--- config.mk ---
export PLATFORM = ihp-sg13g2
export DESIGN_NAME = lcd_pattern_gen_flat
export DESIGN_NICKNAME = d
export VERILOG_FILES = /design/src/rtl/lcd_pkg.sv /design/src/rtl/lcd_pattern_gen_if.sv /design/src/rtl/lcd_pattern_pixel.sv /design/src/rtl/lcd_pattern_gen.sv /design/src/flat_wrapper.sv
export SDC_FILE = /design/constraint.sdc
export NUM_CORES = 1
export LEC_CHECK = 0
export BUFFER_PORTS_ARGS = -buffer_cell sg13g2_buf_2
export CAP_MARGIN = 10
export CORE_MARGIN = 30
export CORE_UTILIZATION = 45
export DETAILED_ROUTE_END_ITERATION = 10
export PLACE_DENSITY_LB_ADDON = 0.12
export SLEW_MARGIN = 20
export SYNTH_ARGS = -nofsm -noshare
export SYNTH_HDL_FRONTEND = slang
export SYNTH_SLANG_ARGS = --single-unit
export TNS_END_PERCENT = 20
--- constraint.sdc ---
create_clock -name lcd_clk -period 1.5 [get_ports lcd_clk]
set_input_delay 0.15 -clock lcd_clk [delete_from_list [all_inputs] [get_ports lcd_clk]]
set_output_delay 0.15 -clock lcd_clk [all_outputs]
set_load 0.03 [all_outputs]
--- src/rtl/lcd_pkg.sv ---
// rtl/lcd_pkg.sv - shared constants, pattern-mode encoding and colour lookup for the LCD pattern source
package lcd_pkg;

    localparam int LCD_H_ACTIVE  = 480;
    localparam int LCD_V_ACTIVE  = 272;
    localparam int LCD_CHK_SHIFT = 4;

    typedef enum logic [1:0] {
        MODE_BARS     = 2'd0,
        MODE_CHECKER  = 2'd1,
        MODE_GRADIENT = 2'd2,
        MODE_SOLID    = 2'd3
    } pattern_mode_t;

    localparam logic [15:0] RGB_WHITE   = 16'hFFFF;
    localparam logic [15:0] RGB_YELLOW  = 16'hFFE0;
    localparam logic [15:0] RGB_CYAN    = 16'h07FF;
    localparam logic [15:0] RGB_GREEN   = 16'h07E0;
    localparam logic [15:0] RGB_MAGENTA = 16'hF81F;
    localparam logic [15:0] RGB_RED     = 16'hF800;
    localparam logic [15:0] RGB_BLUE    = 16'h001F;
    localparam logic [15:0] RGB_BLACK   = 16'h0000;

    // Colour bars, left to right
    function automatic logic [15:0] bar_color(input logic [2:0] idx);
        case (idx)
            3'd0:    return RGB_WHITE;
            3'd1:    return RGB_YELLOW;
            3'd2:    return RGB_CYAN;
            3'd3:    return RGB_GREEN;
            3'd4:    return RGB_MAGENTA;
            3'd5:    return RGB_RED;
            3'd6:    return RGB_BLUE;
            default: return RGB_BLACK;
        endcase
    endfunction

endpackage

--- src/rtl/lcd_pattern_gen_if.sv ---
// rtl/lcd_pattern_gen_if.sv - pixel stream handshake between pattern source and lcd_driver
interface lcd_pattern_gen_if;
    logic        pix_valid;
    logic        pix_ready;
    logic [15:0] pix_data;
    logic        pix_sof;
    logic        pix_eol;
    logic        frame_done;

    modport master (
        output pix_valid,
        output pix_data,
        output pix_sof,
        output pix_eol,
        output frame_done,
        input  pix_ready
    );

    modport slave (
        input  pix_valid,
        input  pix_data,
        input  pix_sof,
        input  pix_eol,
        input  frame_done,
        output pix_ready
    );
endinterface

--- src/rtl/lcd_pattern_pixel.sv ---
// rtl/lcd_pattern_pixel.sv - combinational pixel function f(x,y,mode,color); PATTERN_BORDER_EN adds a white outline
module lcd_pattern_pixel
    import lcd_pkg::*;
#(
    parameter int H_ACTIVE  = LCD_H_ACTIVE,
    parameter int V_ACTIVE  = LCD_V_ACTIVE,
    parameter int CHK_SHIFT = LCD_CHK_SHIFT,
    parameter int XW        = $clog2(H_ACTIVE),
    parameter int YW        = $clog2(V_ACTIVE)
) (
    input  logic [XW-1:0]  x,
    input  logic [YW-1:0]  y,
    input  pattern_mode_t  mode,
    input  logic [15:0]    color,
    output logic [15:0]    pixel
);

    localparam int BAR_W = H_ACTIVE / 8;

    logic [15:0] xe;
    logic [15:0] ye;
    logic [15:0] bar_idx;
    logic [2:0]  bar_sat;
    logic [15:0] base;

    // Pattern value for the given position; coordinates are widened so gradient bit slices exist for small panels
    always_comb begin
        xe      = 16'(x);
        ye      = 16'(y);
        bar_idx = xe / 16'(BAR_W);
        bar_sat = (bar_idx > 16'd7) ? 3'd7 : bar_idx[2:0];
        case (mode)
            MODE_BARS:     base = bar_color(bar_sat);
            MODE_CHECKER:  base = ((((xe >> CHK_SHIFT) ^ (ye >> CHK_SHIFT)) & 16'd1) != 16'd0)
                                  ? RGB_BLACK : RGB_WHITE;
            MODE_GRADIENT: base = {xe[8:4], xe[8:3], xe[8:4]};
            default:       base = color;
        endcase
`ifdef PATTERN_BORDER_EN
        if (x == '0 || x == XW'(H_ACTIVE - 1) || y == '0 || y == YW'(V_ACTIVE - 1))
            pixel = RGB_WHITE;
        else
            pixel = base;
`else
        pixel = base;
`endif
    end

endmodule

--- src/rtl/lcd_pattern_gen.sv ---
// rtl/lcd_pattern_gen.sv - raster RGB565 test-pattern source (optional macro PATTERN_BORDER_EN)
module lcd_pattern_gen
    import lcd_pkg::*;
#(
    parameter int H_ACTIVE  = LCD_H_ACTIVE,
    parameter int V_ACTIVE  = LCD_V_ACTIVE,
    parameter int CHK_SHIFT = LCD_CHK_SHIFT
) (
    input  logic                 lcd_clk,
    input  logic                 rst_n,
    input  logic [1:0]           mode,
    input  logic [15:0]          solid_color,
    input  logic                 resync,
    lcd_pattern_gen_if.master    pix
);

    localparam int XW = $clog2(H_ACTIVE);
    localparam int YW = $clog2(V_ACTIVE);

    logic [XW-1:0]  x, x_d;
    logic [YW-1:0]  y, y_d;
    pattern_mode_t  mode_q, mode_d;
    logic [15:0]    color_q, color_d;
    logic           done_d;
    logic           fire;
    logic [15:0]    pixel_d;

    // Next raster position and latched config; startup and resync both restart at (0,0) with fresh settings
    always_comb begin
        x_d     = x;
        y_d     = y;
        mode_d  = mode_q;
        color_d = color_q;
        done_d  = 1'b0;
        fire    = pix.pix_valid & pix.pix_ready;
        if (!pix.pix_valid || resync) begin
            x_d     = '0;
            y_d     = '0;
            mode_d  = pattern_mode_t'(mode);
            color_d = solid_color;
        end else if (fire) begin
            if (x == XW'(H_ACTIVE - 1)) begin
                x_d = '0;
                if (y == YW'(V_ACTIVE - 1)) begin
                    y_d     = '0;
                    done_d  = 1'b1;
                    mode_d  = pattern_mode_t'(mode);
                    color_d = solid_color;
                end else begin
                    y_d = y + YW'(1);
                end
            end else begin
                x_d = x + XW'(1);
            end
        end
    end

    lcd_pattern_pixel #(
        .H_ACTIVE  (H_ACTIVE),
        .V_ACTIVE  (V_ACTIVE),
        .CHK_SHIFT (CHK_SHIFT),
        .XW        (XW),
        .YW        (YW)
    ) u_pixel (
        .x     (x_d),
        .y     (y_d),
        .mode  (mode_d),
        .color (color_d),
        .pixel (pixel_d)
    );

    // Position, config latch and output registers; outputs describe the pixel at (x,y) and hold while stalled
    always_ff @(posedge lcd_clk or negedge rst_n) begin
        if (!rst_n) begin
            x              <= '0;
            y              <= '0;
            mode_q         <= MODE_BARS;
            color_q        <= '0;
            pix.pix_valid  <= 1'b0;
            pix.pix_data   <= '0;
            pix.pix_sof    <= 1'b0;
            pix.pix_eol    <= 1'b0;
            pix.frame_done <= 1'b0;
        end else begin
            x              <= x_d;
            y              <= y_d;
            mode_q         <= mode_d;
            color_q        <= color_d;
            pix.pix_valid  <= 1'b1;
            pix.pix_data   <= pixel_d;
            pix.pix_sof    <= (x_d == '0) && (y_d == '0);
            pix.pix_eol    <= (x_d == XW'(H_ACTIVE - 1));
            pix.frame_done <= done_d;
        end
    end

endmodule

--- src/flat_wrapper.sv ---
// flat-port wrapper written by rule: the top's interface ports become plain ports
module lcd_pattern_gen_flat import lcd_pkg::*;
#(
    parameter int H_ACTIVE  = LCD_H_ACTIVE,
    parameter int V_ACTIVE  = LCD_V_ACTIVE,
    parameter int CHK_SHIFT = LCD_CHK_SHIFT
)
  (lcd_clk, rst_n, mode, solid_color, resync, pix_pix_valid, pix_pix_data, pix_pix_sof, pix_pix_eol, pix_frame_done, pix_pix_ready);
  lcd_pattern_gen_if pix_i ();
  input  logic lcd_clk;
  input  logic rst_n;
  input  logic [1:0] mode;
  input  logic [15:0] solid_color;
  input  logic resync;
  output wire logic [$bits(pix_i.pix_valid)-1:0] pix_pix_valid;
  output wire logic [$bits(pix_i.pix_data)-1:0] pix_pix_data;
  output wire logic [$bits(pix_i.pix_sof)-1:0] pix_pix_sof;
  output wire logic [$bits(pix_i.pix_eol)-1:0] pix_pix_eol;
  output wire logic [$bits(pix_i.frame_done)-1:0] pix_frame_done;
  input wire logic [$bits(pix_i.pix_ready)-1:0] pix_pix_ready;
  assign pix_pix_valid = pix_i.pix_valid;
  assign pix_pix_data = pix_i.pix_data;
  assign pix_pix_sof = pix_i.pix_sof;
  assign pix_pix_eol = pix_i.pix_eol;
  assign pix_frame_done = pix_i.frame_done;
  assign pix_i.pix_ready = pix_pix_ready;
  lcd_pattern_gen #(.H_ACTIVE(H_ACTIVE), .V_ACTIVE(V_ACTIVE), .CHK_SHIFT(CHK_SHIFT)) u_core (.lcd_clk(lcd_clk), .rst_n(rst_n), .mode(mode), .solid_color(solid_color), .resync(resync), .pix(pix_i));
endmodule
Yosys cells after proc, flatten, opt, wreduce, memory -nomap -nowiden:

Cells that the tools add are included.

* multiplexer cells: 23
* div/mod/pow operators: 1
* add/subtract/negate cells: 2
* magnitude comparators: 1
* reduce and logical (&&, ||, !) cells: 7
* bitwise operators: 2
* equality and inequality tests: 11

Operator list (number)
* 16-bit case mux with 7 select lines: 1
* 16-bit two-way mux: 5
* 9-bit two-way mux: 7
* 16-bit case mux with 3 select lines: 1
* 9-bit equality test (second input constant): 3
* 9-bit by 1-bit adder with 9-bit output (second input constant): 2
* 9-bit logical NOT: 2
* 9-bit by 6-bit divider with 16-bit output (second input constant): 1
* 16-bit by 3-bit > comparator with 1-bit output (second input constant): 1
* 3-bit equality test (second input constant): 3
* 2-bit two-way mux: 4
* 3-bit by 2-bit equality test with 1-bit output (second input constant): 2
* 1-bit two-way mux: 4
* 3-bit by 1-bit equality test with 1-bit output (second input constant): 1
* 3-bit logical NOT: 1
* 3-bit two-way mux: 1
* 2-bit by 1-bit equality test with 1-bit output (second input constant): 1
* 2-bit equality test (second input constant): 1
* 2-bit logical NOT: 1
* 1-bit AND: 1
* 1-bit logical AND: 1
* 1-bit logical NOT: 1
* 1-bit logical OR: 1
* 1-bit XOR: 1

* bits of input ports: 22
* bits in registers: 56
* word-level logic and storage cells: 56
* output and inout port bits: 20

Longest topological paths before layout:

Gate-level depths: netlist of run 1.

* depth after elaboration: 10
* mapped depth: 11
* gate-level depth less buffers: 9

Modules after synthesis:

Synthesis of run 1 repeated with hierarchy kept, for this count alone.

* cell total of the unflattened synthesis: 307
* area, all modules: 5455.8 um2

Modules (own cells, without submodules)
* lcd_pattern_gen: times used 1, sequential area each 2743.4 um2, area an instance 4423.5 um2, cells each 202
* lcd_pattern_pixel: times used 1, sequential area each 0.0 um2, area an instance 1032.4 um2, cells each 105

Worst setup path before layout of run 1:

Ideal clock, no wire load.

* kind: register to register
* start point: register, netlist name u_core.pix.pix_valid
* end point: register, netlist name u_core.pix.pix_data[0]
* buffers on the path: 1
* arrival time: 1.521 ns
* setup time: 0.128 ns
* clock period less this slack: 1.648 ns
* data required time: 1.372 ns
* stages on the path, launching flop included: 10
* slack: -0.148 ns
* path through: dfrbpq_1 > nand4_1 > buf_1 > nor3_1 > a22oi_1 > xor2_1 > or4_1 > a221oi_1 > nor2_2 > o21ai_1

* word-level cells in the longest chain between the ends: 9
* elaborated cells between the ends (all ways): 28
* those cells by class: div (1); order compare (1); eq/ne (8); mux (12); bitwise (2); reduce/logical (4)

RTL lines
* 1-bit AND / 1-bit logical NOT (equally long branches): RTL line lcd_pattern_gen.sv:35, lcd_pattern_gen.sv:36
* 9-bit two-way mux / 1-bit logical OR (equally long branches): RTL line lcd_pattern_gen.sv:41, lcd_pattern_gen.sv:36
* 9-bit two-way mux: RTL line lcd_pattern_gen.sv:36 `if (!pix.pix_valid || resync) begin`
* 9-bit by 6-bit divider with 16-bit output: RTL line lcd_pattern_pixel.sv:30 `bar_idx = xe / 16'(BAR_W);`
* 16-bit by 3-bit > comparator with 1-bit output: RTL line lcd_pattern_pixel.sv:31 `bar_sat = (bar_idx > 16'd7) ? 3'd7 : bar_idx[2:0];`
* 3-bit two-way mux: RTL line lcd_pattern_pixel.sv:31
* 3-bit equality test, or another cell as far along: RTL line lcd_pkg.sv:26 `case (idx)`
* 16-bit case mux with 7 select lines: RTL line lcd_pkg.sv:26
* 16-bit case mux with 3 select lines (*): RTL line lcd_pattern_pixel.sv:32 `case (mode)`
* via u_core.pixel_d[0]: RTL line lcd_pattern_gen.sv:26 `logic [15:0] pixel_d;`

The timed path passes the listed nets; every way through them passes the cells marked *.

Final worst setup path of run 1:

* start point: register, netlist name u_core.pix.pix_valid
* end point: register, netlist name u_core.pix.pix_data[0]

* word-level cells in the longest chain between the ends: 9
* elaborated cells between the ends (all ways): 28
* those cells by class: div (1); order compare (1); eq/ne (8); mux (12); bitwise (2); reduce/logical (4)

RTL lines (RTL line)
* 1-bit AND / 1-bit logical NOT (equally long branches): lcd_pattern_gen.sv:35, lcd_pattern_gen.sv:36
* 9-bit two-way mux / 1-bit logical OR (equally long branches): lcd_pattern_gen.sv:41, lcd_pattern_gen.sv:36
* 9-bit two-way mux: lcd_pattern_gen.sv:36
* 9-bit by 6-bit divider with 16-bit output: lcd_pattern_pixel.sv:30
* 16-bit by 3-bit > comparator with 1-bit output: lcd_pattern_pixel.sv:31
* 3-bit two-way mux: lcd_pattern_pixel.sv:31
* 3-bit equality test, or another cell as far along: lcd_pkg.sv:26
* 16-bit case mux with 7 select lines: lcd_pkg.sv:26
* 16-bit case mux with 3 select lines (*): lcd_pattern_pixel.sv:32
* via u_core.pixel_d[0]: lcd_pattern_gen.sv:26

Marks and branches as above.

==> results of run 1 <==
==> state kept, by name, summed over array words and instances, names as in the netlist <==
signal	flops
u_core.pix.pix_valid	1
u_core.pix.pix_sof	1
u_core.pix.pix_data	16
u_core.pix.frame_done	1
u_core.pix.pix_eol	1
u_core.x	9
u_core.y	9
u_core.mode_q	2
u_core.color_q	16
==> logic make-up after synthesis <==
kind of cell | synth area share, %
other | 0.1400
DFF | 52.92
buffers and inverters | 3.990
muxes | 6.650
AOI/OAI and AO/OA | 10.25
and+or+nand+nor | 21.84
xor gates and xnor gates | 4.200
==> metrics by stage <==
step	instance area (sq um)	hold slack, ns	cells
after floorplan	5189	0.2470	297
after global placement	6465	0.3153	443
after detailed placement	6465	0.3170	443
after CTS	6809	0.1086	466
after global routing	6897	0.1030	471
final	6897	0.1215	471
==> power groups by stage <==
stage | Sequential [mW] | Clock [mW] | Combinational (mW)
final | 2.12 | 0.584 | 0.363
after global routing | 2.12 | 0.648 | 0.393
after CTS | 2.12 | 0.603 | 0.361
after detailed placement | 2.15 | 0 | 0.347
after global placement | 2.15 | 0 | 0.345
after floorplan | 2.21 | 0 | 0.104
==> layout by cell type (no fill, tap or decap), types with 2 or more instances in the layout <==
cell type,Yosys,layout
sg13g2_nand3b_1,3,3
sg13g2_a221oi_1,3,3
sg13g2_buf_4,1,13
sg13g2_a21oi_1,9,8
sg13g2_mux2_1,19,18
sg13g2_or4_1,2,2
sg13g2_xor2_1,8,8
sg13g2_nor3_1,8,4
sg13g2_nor2_1,33,30
sg13g2_dfrbpq_1,56,51
sg13g2_or2_1,5,5
sg13g2_o21ai_1,37,37
sg13g2_nor3_2,0,4
sg13g2_inv_1,10,9
sg13g2_nor4_2,0,4
sg13g2_nand2b_1,7,7
sg13g2_dfrbpq_2,0,5
sg13g2_and2_1,14,11
sg13g2_nand2_2,0,3
sg13g2_and2_2,0,3
sg13g2_nand4_1,7,7
sg13g2_nor4_1,10,6
sg13g2_and3_1,2,2
sg13g2_nand3_1,16,16
sg13g2_nand2_1,9,6
sg13g2_nor2_2,2,5
sg13g2_buf_2,3,61
sg13g2_and4_1,3,2
sg13g2_xnor2_1,7,7
sg13g2_a21o_1,3,3
sg13g2_buf_8,1,9
sg13g2_a22oi_1,3,3
sg13g2_buf_1,11,107
==> synth_stat cells, drive strengths merged, types with 3 or more instances <==
cell    count
a221oi      3
inv        11
nor4       10
a21oi       9
o21ai      37
nor3        8
xor2        8
buf        16
xnor2       7
nand3      16
dfrbpq     56
mux2       19
or2         5
nand4       7
nand3b      3
and2       14
a21o        3
a22oi       3
nand2b      7
nor2       35
nand2       9
and4        3
==> worst paths after layout <==
check	startpoint	endpoint	depth (start not counted)
setup / recovery	u_core.pix.pix_valid	u_core.pix.pix_data[0]	10
max in group asynchronous	rst_n	u_core.x[7]	3
min in group asynchronous	rst_n	u_core.color_q[6]	1
hold / removal	solid_color[7]	u_core.color_q[7]	2
setup reg to reg	u_core.pix.pix_valid	u_core.pix.pix_data[0]	10
hold reg to reg	u_core.color_q[7]	u_core.color_q[7]	1
==> routing by layer <==
layer,vias to the layer above,share of wire [%],track usage [%]
Metal3,68,42,8.233
Metal2,1189,54,13.65
Metal5,-,0.31,0
Metal1,1427,-,-
Metal4,2,2.8,0
==> area by class of cell <==
cell class              instances  area (sq um)  share of cell area, %
tie cells                       1         7.258                 0.1052
repair buffers                174          1550                  22.47
clock buffers                  16         181.4                  2.631
flip-flops and latches         56          2752                  39.91
multi-input cells             213          2339                  33.91
inverters                      11         67.13                 0.9734
==> repair_timing <==
item                       CTS  global route
setup buffers                7             5
setup endpoints to repair   17            19
pin swaps                   12             9
resized for setup           20            13
==> results by group, run 1 <==
Run status
  • Status: finished, violations left
  • Violated checks: setup timing

Global routing
  • All-Layer GR Usage: between 5 and 6%
  • Leftover overflow at the end of global routing: 0
  • Number of global-route vias before repair: around 2700
  • Maximum number of pins on one net before global-route repair: 9
  • Number of antenna violations at the first check in global routing: 0
  • Wire length of the first global-routing pass: 17190 um

Clocking
  • Later-pin clock latency in the skew report: 0.23 ns
  • Clock sinks: 56
  • Number of CTS-inserted buffers: 9
  • Root buffer cell: sg13g2_buf_4
  • Number of H-tree levels: 3
  • Total of hold buffers inserted after clock tree synthesis: 0
  • Bufs on Longest Clock Path: 2
  • CTS tree: done
  • Clock transition at path regs: 0.05 ns

Routing
  • Routed wl Metal3: 4711 um
  • Metal2 WL: 6034 um
  • Starting DRC count in detailed routing: 116
  • WL Metal4: roughly 310 um
  • Detail Route Antenna Nets: 0
  • Wire length per cell after detailed routing: about 24 um
  • Post-detailed-route via-to-cell ratio: between 5 and 6
  • Remaining DRCs: 0
  • Total iterations of the first detailed-routing run: 4
  • Total number of vias: 2686
  • Final Routed Wirelength: 11090 um

STA
  • Setup repair after global routing missed its margin: true
  • Max frequency: 616.2 MHz
  • Clock tree skew after final layout: about 0.005 ns
  • Final critical-path required period: 1.623 ns
  • Setup TNS: -1.330 ns
  • Worst-Margin Slew: roughly 0.23 ns
  • Final worst-path setup slack: -0.1227 ns
  • Share of the cycle needed by the critical path after routing: 108.2%
  • Final count of negative-setup-slack endpoints: 17
  • Slew margin rel.: between 90 and 100%
  • Final Hold Fails: 0
  • Pins over their fanout limit: 0
  • Pins over their slew limit: 0

Worst setup path
  • Cell chain of the critical path: buf_2 -> and4_2 -> buf_1 -> nand3_1 -> a22oi_1 -> xor2_1 -> or4_1 -> a221oi_1 -> nor2_2 -> o21ai_1
  • Count of buffering cells on the critical path with inverters included: 2
  • Crit path kind: reg -> reg
  • Slack of the worst reg-to-reg path: -0.12 ns
  • Peak fanout along the critical path: 5
  • Data arrival time at the worst-slack endpoint: 1.72 ns
  • Crit path capture type: flop
  • Element type at the critical path start: flop
  • Required time worst endpoint: 1.60 ns
  • Cell at the slowest stage of the critical path: sg13g2_and4_2
  • Maximum single-stage delay on the critical path: between 0.2 and 0.25 ns
  • Family with the most delay on the worst path: simple AND/OR/NAND/NOR gates

Pwr
  • Net load switching power: ~0.53 mW
  • Clock network fraction of design power: 19.0%
  • Static leakage power: between 300 and 400 nW
  • Combinational power share: 11.8%
  • Relative contribution of sequential cells to total power: 69.1%
  • Switching part of the total: 17.29%
  • Peak supply drop: 6.983 mV
  • Pwr Density: 444.9 mW/mm^2
  • Total design power: 3.068 mW
  • Power Internal: 2.537 mW

Finish
  • Number of filler cells placed in the layout: between 600 and 700
  • Antenna Diode Count: 0
  • Synth-to-Final Area Change: 33.04%
  • Fraction of final layout cells sized beyond drive strength 1: 23.99%
  • Fin nets: 488
  • Core Util, Final: 60.87%

Synthesis
  • Primary FF master, synth: sg13g2_dfrbpq_1
  • Largest cells by area after synthesis: sg13g2_dfrbpq_1 (53%), sg13g2_mux2_1 (6.7%), sg13g2_o21ai_1 (6.5%)
  • Area share of the leading cell type in the synthesized netlist: 52.92%
  • Cell count after synthesis: between 200 and 300
  • Syn Std Cell Area: 0.005184 sq mm
  • Number of warning messages in the yosys log: 1
  • Proportion of synthesized chip area in sequential cells: 52.92%
  • Count of cell types in the netlist: 32
  • Cell type with the highest aggregate area in the netlist: sg13g2_dfrbpq_1
  • Post-synth net total: 319
  • Mean area per synthesized cell: 17.45 sq um
  • Number of flip-flops and latches in the synthesized netlist: 56

Placement
  • Placed wire-length estimate after detailed placement: roughly 9000 um
  • Setup slack at placement: -0.1861 ns
  • Number of buffers inserted by port buffering: 41
  • Final RePlAce weighted congestion: 0.4984

Floorplan
  • Initial core utilization: 45.76%
  • Die area: around 0.028 sq mm
  • Number of placement rows: 28
  • Number of ports placed on the die boundary: 42
  • Horizontal extent of the die: between 150 and 200 um
  • Y dimension of the die: 167.3 um
  • CORE AREA: 0.01133 sq mm
  • Tap cells: 0

Run
  • Reported max-cap violation count: 0

Min path
  • HP Class: in -> reg
(Power assumes the default switching activity.)
==> run 2, diff against run 1 <==
Clock period 1.5 ns to 1.65 ns, I/O delays scaled along.
==> results by group, run 2 (synthesis results as in run 1) <==
Run status
  • Status: complete, no violations

Min path
  • Worst hold start: solid_color[11]
  • Endpoint of the worst hold-timing path: u_core.color_q[11]
  • Hold Path Cell Cnt: 2
  • HP Class: in -> reg

STA
  • Final critical-path required period: 1.616 ns
  • Slew margin rel.: 88.83%
  • Pins over their fanout limit: 0
  • Share of the cycle needed by the critical path after routing: 97.97%
  • Max frequency: 618.6 MHz
  • Final Hold Fails: 0
  • Pins over their slew limit: 0
  • Setup repair after global routing missed its margin: true
  • Final count of negative-setup-slack endpoints: 0
  • Worst-Margin Slew: between 0.2 and 0.3 ns
  • Final worst-path setup slack: 0.03356 ns
  • Clock tree skew after final layout: 0.009910 ns

Clocking
  • Number of CTS-inserted buffers: 9
  • Clock transition at path regs: 0.05 ns
  • CTS tree: done
  • Number of H-tree levels: 3
  • Clock sinks: 56
  • Root buffer cell: sg13g2_buf_4
  • Later-pin clock latency in the skew report: around 0.23 ns
  • Total of hold buffers inserted after clock tree synthesis: 0
  • Bufs on Longest Clock Path: 2

Finish
  • Final Non-Filler Cells: 415
  • Fin nets: 439
  • Fraction of final layout cells sized beyond drive strength 1: a little over a fifth
  • Antenna Diode Count: 0
  • Most common cell after layout, fill and taps aside: sg13g2_buf_1
  • Top library cells by usage in the layout, fill and taps aside: sg13g2_buf_1 (68), sg13g2_buf_2 (50), sg13g2_dfrbpq_1 (49), sg13g2_o21ai_1 (37), sg13g2_nor2_1 (33)
  • Synth-to-Final Area Change: 22.26%
  • Regs by FF count: u_core.color_q x16, u_core.pix.pix_data x16
  • Number of filler cells placed in the layout: roughly 650

Worst setup path
  • Family with the most delay on the worst path: simple AND/OR/NAND/NOR gates
  • Count of cells along the worst register-to-register path: 10
  • Crit path capture type: flop
  • Required time worst endpoint: 1.75 ns
  • Count of buffering cells on the critical path with inverters included: 2
  • Worst R2R Start: u_core.x[3]
  • Data arrival time at the worst-slack endpoint: roughly 1.7 ns
  • Crit path kind: reg -> reg
  • Peak fanout along the critical path: 5
  • Capture point of the worst reg-to-reg path: u_core.pix.pix_data[4]
  • Element type at the critical path start: flop
  • Slack of the worst reg-to-reg path: 0.03 ns
  • Count of cell instances traversed by the critical path: 10
  • Maximum single-stage delay on the critical path: roughly 0.20 ns
  • Cell at the slowest stage of the critical path: sg13g2_dfrbpq_2
  • Cell chain of the critical path: buf_2 -> and3_2 -> nand4_1 -> a21o_1 -> inv_1 -> nand2_1 -> or4_1 -> a221oi_1 -> nor2_2 -> o21ai_1
  • Worst setup path startpoint: u_core.x[3]

Routing
  • Remaining DRCs: 0
  • Detail Route Antenna Nets: 0
  • Final Routed Wirelength: between 10000 and 15000 um
  • Total number of vias: 2531
  • Total iterations of the first detailed-routing run: 4
  • Starting DRC count in detailed routing: 129
  • Post-detailed-route via-to-cell ratio: 6.099
  • Wire length per cell after detailed routing: 27.08 um

Floorplan
  • Initial core utilization: 45.76%
  • Y dimension of the die: 167.3 um
  • Die area: 0.02800 sq mm
  • Horizontal extent of the die: 167.3 um
  • Tap cells: 0
  • CORE AREA: 0.01133 sq mm
  • Number of ports placed on the die boundary: 42
  • Number of placement rows: 28

Placement
  • Number of buffers inserted by port buffering: 41
  • Final RePlAce weighted congestion: 0.4964
  • Number of cells after detailed placement: 394
  • Placed wire-length estimate after detailed placement: between 8000 and 9000 um
  • Setup slack at placement: about 0.0043 ns

Pwr
  • Total design power: 2.705 mW
  • Peak supply drop: 3.633 mV
  • Pwr Density: 426.8 mW/mm^2
  • Static leakage power: 339.1 nW

Run
  • Reported max-cap violation count: 0

Global routing
  • All-Layer GR Usage: 5.363%
  • Maximum number of pins on one net before global-route repair: 9
  • Wire length of the first global-routing pass: 17220 um
  • Leftover overflow at the end of global routing: 0
  • Number of antenna violations at the first check in global routing: 0
  • Number of global-route vias before repair: ~2700
[run 2: power by group]
group,total (mW),switching (mW),internal (mW)
clock,0.480,0.278,0.202
combinational,0.295,0.177,0.118
sequential,1.93,0.0173,1.91
total,2.71,0.473,2.23
[run 2: area by class of cell]
cell class                      instances  area [sq um]  share of cell area [%]
Timing Repair Buffer                  125          1085                   17.12
Multi-Input combinational cell        213          2297                   36.24
Sequential cell                        56          2756                   43.49
Clock buffer                            9         130.6                   2.061
Tie cell                                1         7.258                  0.1145
Inverter                               11         61.69                  0.9734
[run 2: worst max path at each step]
stage | to | slack (ns)
4_1_cts | u_core.pix.pix_data[4] | 0.009
3_5_place_dp | u_core.pix.pix_data[4] | 0.004
3_3_place_gp | u_core.pix.pix_data[1] | -0.02
2_1_floorplan | u_core.pix.pix_data[0] | 0.002
5_1_grt | u_core.pix.pix_data[4] | -0.08
6_report | u_core.pix.pix_data[4] | 0.03
[run 2: per-layer routing]
| metal | vias up | track usage [%] | wire length (um) |
|---|---|---|---|
| Metal1 | 1318 | - | - |
| Metal3 | 51 | 8.836 | 5091 |
| Metal2 | 1162 | 13.07 | 5818 |
| Metal5 | - | 0 | 0 |
| Metal4 | 0 | 0 | 328 |
[run 2: timing repair]
item | 4_1_cts | 5_1_grt
setup buffers | 2 | 10
resized for setup | 2 | 18
endpoints found under the setup margin | 8 | 17
endpoints found under the hold margin | 0 | 0
pin swaps | 1 | 13
[run 2: per-stage QoR]
step / TNS (ns) / hold slack, ns / util [%] / instance area, sq um
floorplan: 0 / 0.2620 / - / 5184
global placement: -0.07667 / 0.3157 / 53.19 / 6026
detailed placement: 0 / 0.3152 / 53.19 / 6026
CTS: 0 / 0.1267 / 54.61 / 6187
global route: -0.5137 / 0.1139 / 55.94 / 6338
finish: 0 / 0.1396 / 55.94 / 6338
[run 2: worst reg2reg max path, stage delays in order, from the launching register on]
cell and delay [ns]:
sg13g2_dfrbpq_2 0.20, sg13g2_buf_2 0.10, sg13g2_and3_2 0.19, sg13g2_nand4_1 0.13, sg13g2_a21o_1 0.17, sg13g2_inv_1 0.06, sg13g2_nand2_1 0.07, sg13g2_or4_1 0.19
sg13g2_a221oi_1 0.17, sg13g2_nor2_2 0.11, sg13g2_o21ai_1 0.10
==> run 3, diff against run 2 <==
==> constraint.sdc (replaced) <==
create_clock -name lcd_clk -period 1.65 [get_ports lcd_clk]
set_input_delay 0 -clock lcd_clk [delete_from_list [all_inputs] [get_ports lcd_clk]]
set_output_delay 0 -clock lcd_clk [all_outputs]
set_load 0.03 [all_outputs]
==> results by group, run 3 (synthesis results as in run 1) <==
Run status
  • Status: finished, violations left
  • Violated checks: setup timing

Routing
  • Total number of vias: between 2000 and 3000
  • Wire length per cell after detailed routing: 25.29 um
  • Final Routed Wirelength: 11180 um
  • Starting DRC count in detailed routing: ~110
  • Total iterations of the first detailed-routing run: 4
  • Remaining DRCs: 0
  • Post-detailed-route via-to-cell ratio: approximately 5.8
  • Detail Route Antenna Nets: 0

STA
  • Worst-Margin Slew: 0.2449 ns
  • Final critical-path required period: 1.683 ns
  • Setup TNS: -0.1137 ns
  • Pins over their fanout limit: 0
  • Slew margin rel.: 90.23%
  • Max frequency: between 500 and 600 MHz
  • Final count of negative-setup-slack endpoints: 5
  • Clock tree skew after final layout: between 0.005 and 0.006 ns
  • Share of the cycle needed by the critical path after routing: 102.0%
  • Final worst-path setup slack: -0.03267 ns
  • Final Hold Fails: 0
  • Pins over their slew limit: 0
  • Setup repair after global routing missed its margin: true
  • Minimum hold slack: 0.02244 ns

Worst setup path
  • Count of cell instances traversed by the critical path: 10
  • Required time worst endpoint: about 1.8 ns
  • Worst R2R Start: u_core.pix.pix_valid
  • Crit path kind: reg -> reg
  • Crit path capture type: flop
  • Data arrival time at the worst-slack endpoint: between 1.5 and 2 ns
  • Cell chain of the critical path: buf_2 -> and4_2 -> buf_1 -> nand3_1 -> a22oi_1 -> xor2_1 -> or4_1 -> a221oi_1 -> nor2_2 -> o21ai_1
  • Family with the most delay on the worst path: simple AND/OR/NAND/NOR gates
  • Maximum single-stage delay on the critical path: 0.23 ns
  • Count of cells along the worst register-to-register path: 10
  • Cell at the slowest stage of the critical path: sg13g2_or4_1
  • Peak fanout along the critical path: 5
  • Capture point of the worst reg-to-reg path: u_core.pix.pix_data[3]
  • Slack of the worst reg-to-reg path: -0.03 ns
  • Element type at the critical path start: flop
  • Count of buffering cells on the critical path with inverters included: 2

Floorplan
  • Number of ports placed on the die boundary: 42
  • CORE AREA: roughly 0.011 sq mm
  • Horizontal extent of the die: roughly 170 um
  • Y dimension of the die: 167.3 um
  • Die area: 0.02800 sq mm
  • Tap cells: 0
  • Number of placement rows: 28
  • Initial core utilization: about 46%

Run
  • Reported max-cap violation count: 0

Finish
  • Area taken by flip-flops and latches: approximately 0.0027 sq mm
  • Fin nets: roughly 470
  • Regs by FF count: u_core.color_q x16, u_core.pix.pix_data x16
  • Top library cells by usage in the layout, fill and taps aside: sg13g2_buf_1 (75), sg13g2_buf_2 (55), sg13g2_dfrbpq_1 (53), sg13g2_o21ai_1 (37), sg13g2_nor2_1 (32)
  • Final standard cell area without fillers: 0.006673 sq mm
  • Most common cell after layout, fill and taps aside: sg13g2_buf_1
  • Antenna Diode Count: 0
  • Fraction of final layout cells sized beyond drive strength 1: between 10% and 20%
  • Synth-to-Final Area Change: 28.74%
  • Core Util, Final: 58.90%
  • Final Non-Filler Cells: 442
  • Number of filler cells placed in the layout: 643
  • Multi-input combinational cell area: 0.002304 sq mm

Placement
  • Number of cells after detailed placement: 391
  • Final RePlAce weighted congestion: 0.4992
  • Standard cell area after detailed placement: 0.005978 sq mm
  • Setup slack at placement: -0.08664 ns
  • Placed wire-length estimate after detailed placement: 8582 um
  • Number of buffers inserted by port buffering: 41

Clocking
  • Root buffer cell: sg13g2_buf_4
  • CTS tree: done
  • Clock sinks: 56
  • Number of CTS-inserted buffers: 9
  • Clock transition at path regs: 0.05 ns
  • Bufs on Longest Clock Path: 2
  • Number of H-tree levels: 3
  • Later-pin clock latency in the skew report: between 0.2 and 0.25 ns

Pwr
  • Relative contribution of sequential cells to total power: 71.0%
  • Pwr Density: 407.2 mW/mm^2
  • Total design power: 2.718 mW
  • Switching part of the total: 17.17%
  • Power Internal: roughly 2.3 mW
  • Clock network fraction of design power: between 10% and 20%
  • Static leakage power: 322.6 nW
  • Peak supply drop: 3.387 mV
  • Net load switching power: 0.4667 mW
  • Combinational power share: 11.6%

Min path
  • Endpoint of the worst hold-timing path: u_core.x[0]
  • HP Class: in -> reg
  • Worst hold start: pix_pix_ready
  • Hold Path Cell Cnt: 3

Global routing
  • Number of antenna violations at the first check in global routing: 0
  • Leftover overflow at the end of global routing: 0
  • All-Layer GR Usage: 5.474%
  • Number of global-route vias before repair: roughly 2800
  • Maximum number of pins on one net before global-route repair: 9
  • Wire length of the first global-routing pass: between 15000 and 20000 um
run 3: cell types whose count changed in the layout (fill, tap and decap cells not counted), moves of 4 or more:
cell                  before  now
sg13g2_buf_2              50   55
sg13g2_buf_1              68   75
sg13g2_dfrbpq_2            7    3
sg13g2_dlygate4sd3_1       0   17
sg13g2_dfrbpq_1           49   53
run 3: power by group through the flow:
stage	Sequential (mW)	Clock, mW	Combinational [mW]
after floorplan	2.01	0	0.0941
after global placement	1.95	0	0.285
after detailed placement	1.95	0	0.287
after CTS	1.93	0.493	0.314
after global routing	1.93	0.540	0.344
final	1.93	0.474	0.315
run 3: layer usage:
metal / vias up / routed length, um / share of wire, % / global-route usage (%)
Metal4: 0 / 149 / 1.3 / 0
Metal1: 1374 / - / - / -
Metal2: 1177 / 6072 / 54 / 13.65
Metal3: 34 / 4958 / 44 / 8.774
Metal5: - / 0 / 0 / 0
run 3: cell type report:
class	instances	share of cell area (%)
inverters	11	0.9244
clock buffers	9	1.958
flip-flops and latches	56	41.19
multi-input cells	213	34.53
repair buffers	152	21.29
tie cells	1	0.1088
run 3: worst register-to-register path, stage by stage, from the launching register on:
cell and delay, ns:
sg13g2_dfrbpq_1 0.19, sg13g2_buf_2 0.09, sg13g2_and4_2 0.20, sg13g2_buf_1 0.10
sg13g2_nand3_1 0.09, sg13g2_a22oi_1 0.14, sg13g2_xor2_1 0.12, sg13g2_or4_1 0.23
sg13g2_a221oi_1 0.19, sg13g2_nor2_2 0.10, sg13g2_o21ai_1 0.10
run 3: timing repair:
action	4_1_cts	5_1_grt
pin swaps	9	13
gates cloned	0	0
hold buffers	17	0
setup buffers	13	13
setup endpoints to repair	16	17
hold endpoints to repair	20	0
gates resized for setup	7	15
run 3: worst max path at each step:
stage,from,endpoint,slack (ns)
2_1_floorplan,u_core.pix.pix_valid,u_core.pix.pix_data[0],0.002
3_3_place_gp,u_core.pix.pix_valid,u_core.pix.pix_data[0],-0.07
3_5_place_dp,u_core.pix.pix_valid,u_core.pix.pix_data[3],-0.09
4_1_cts,u_core.pix.pix_valid,u_core.pix.pix_data[3],0.002
5_1_grt,u_core.pix.pix_valid,u_core.pix.pix_data[4],-0.12
6_report,u_core.pix.pix_valid,u_core.pix.pix_data[3],-0.03
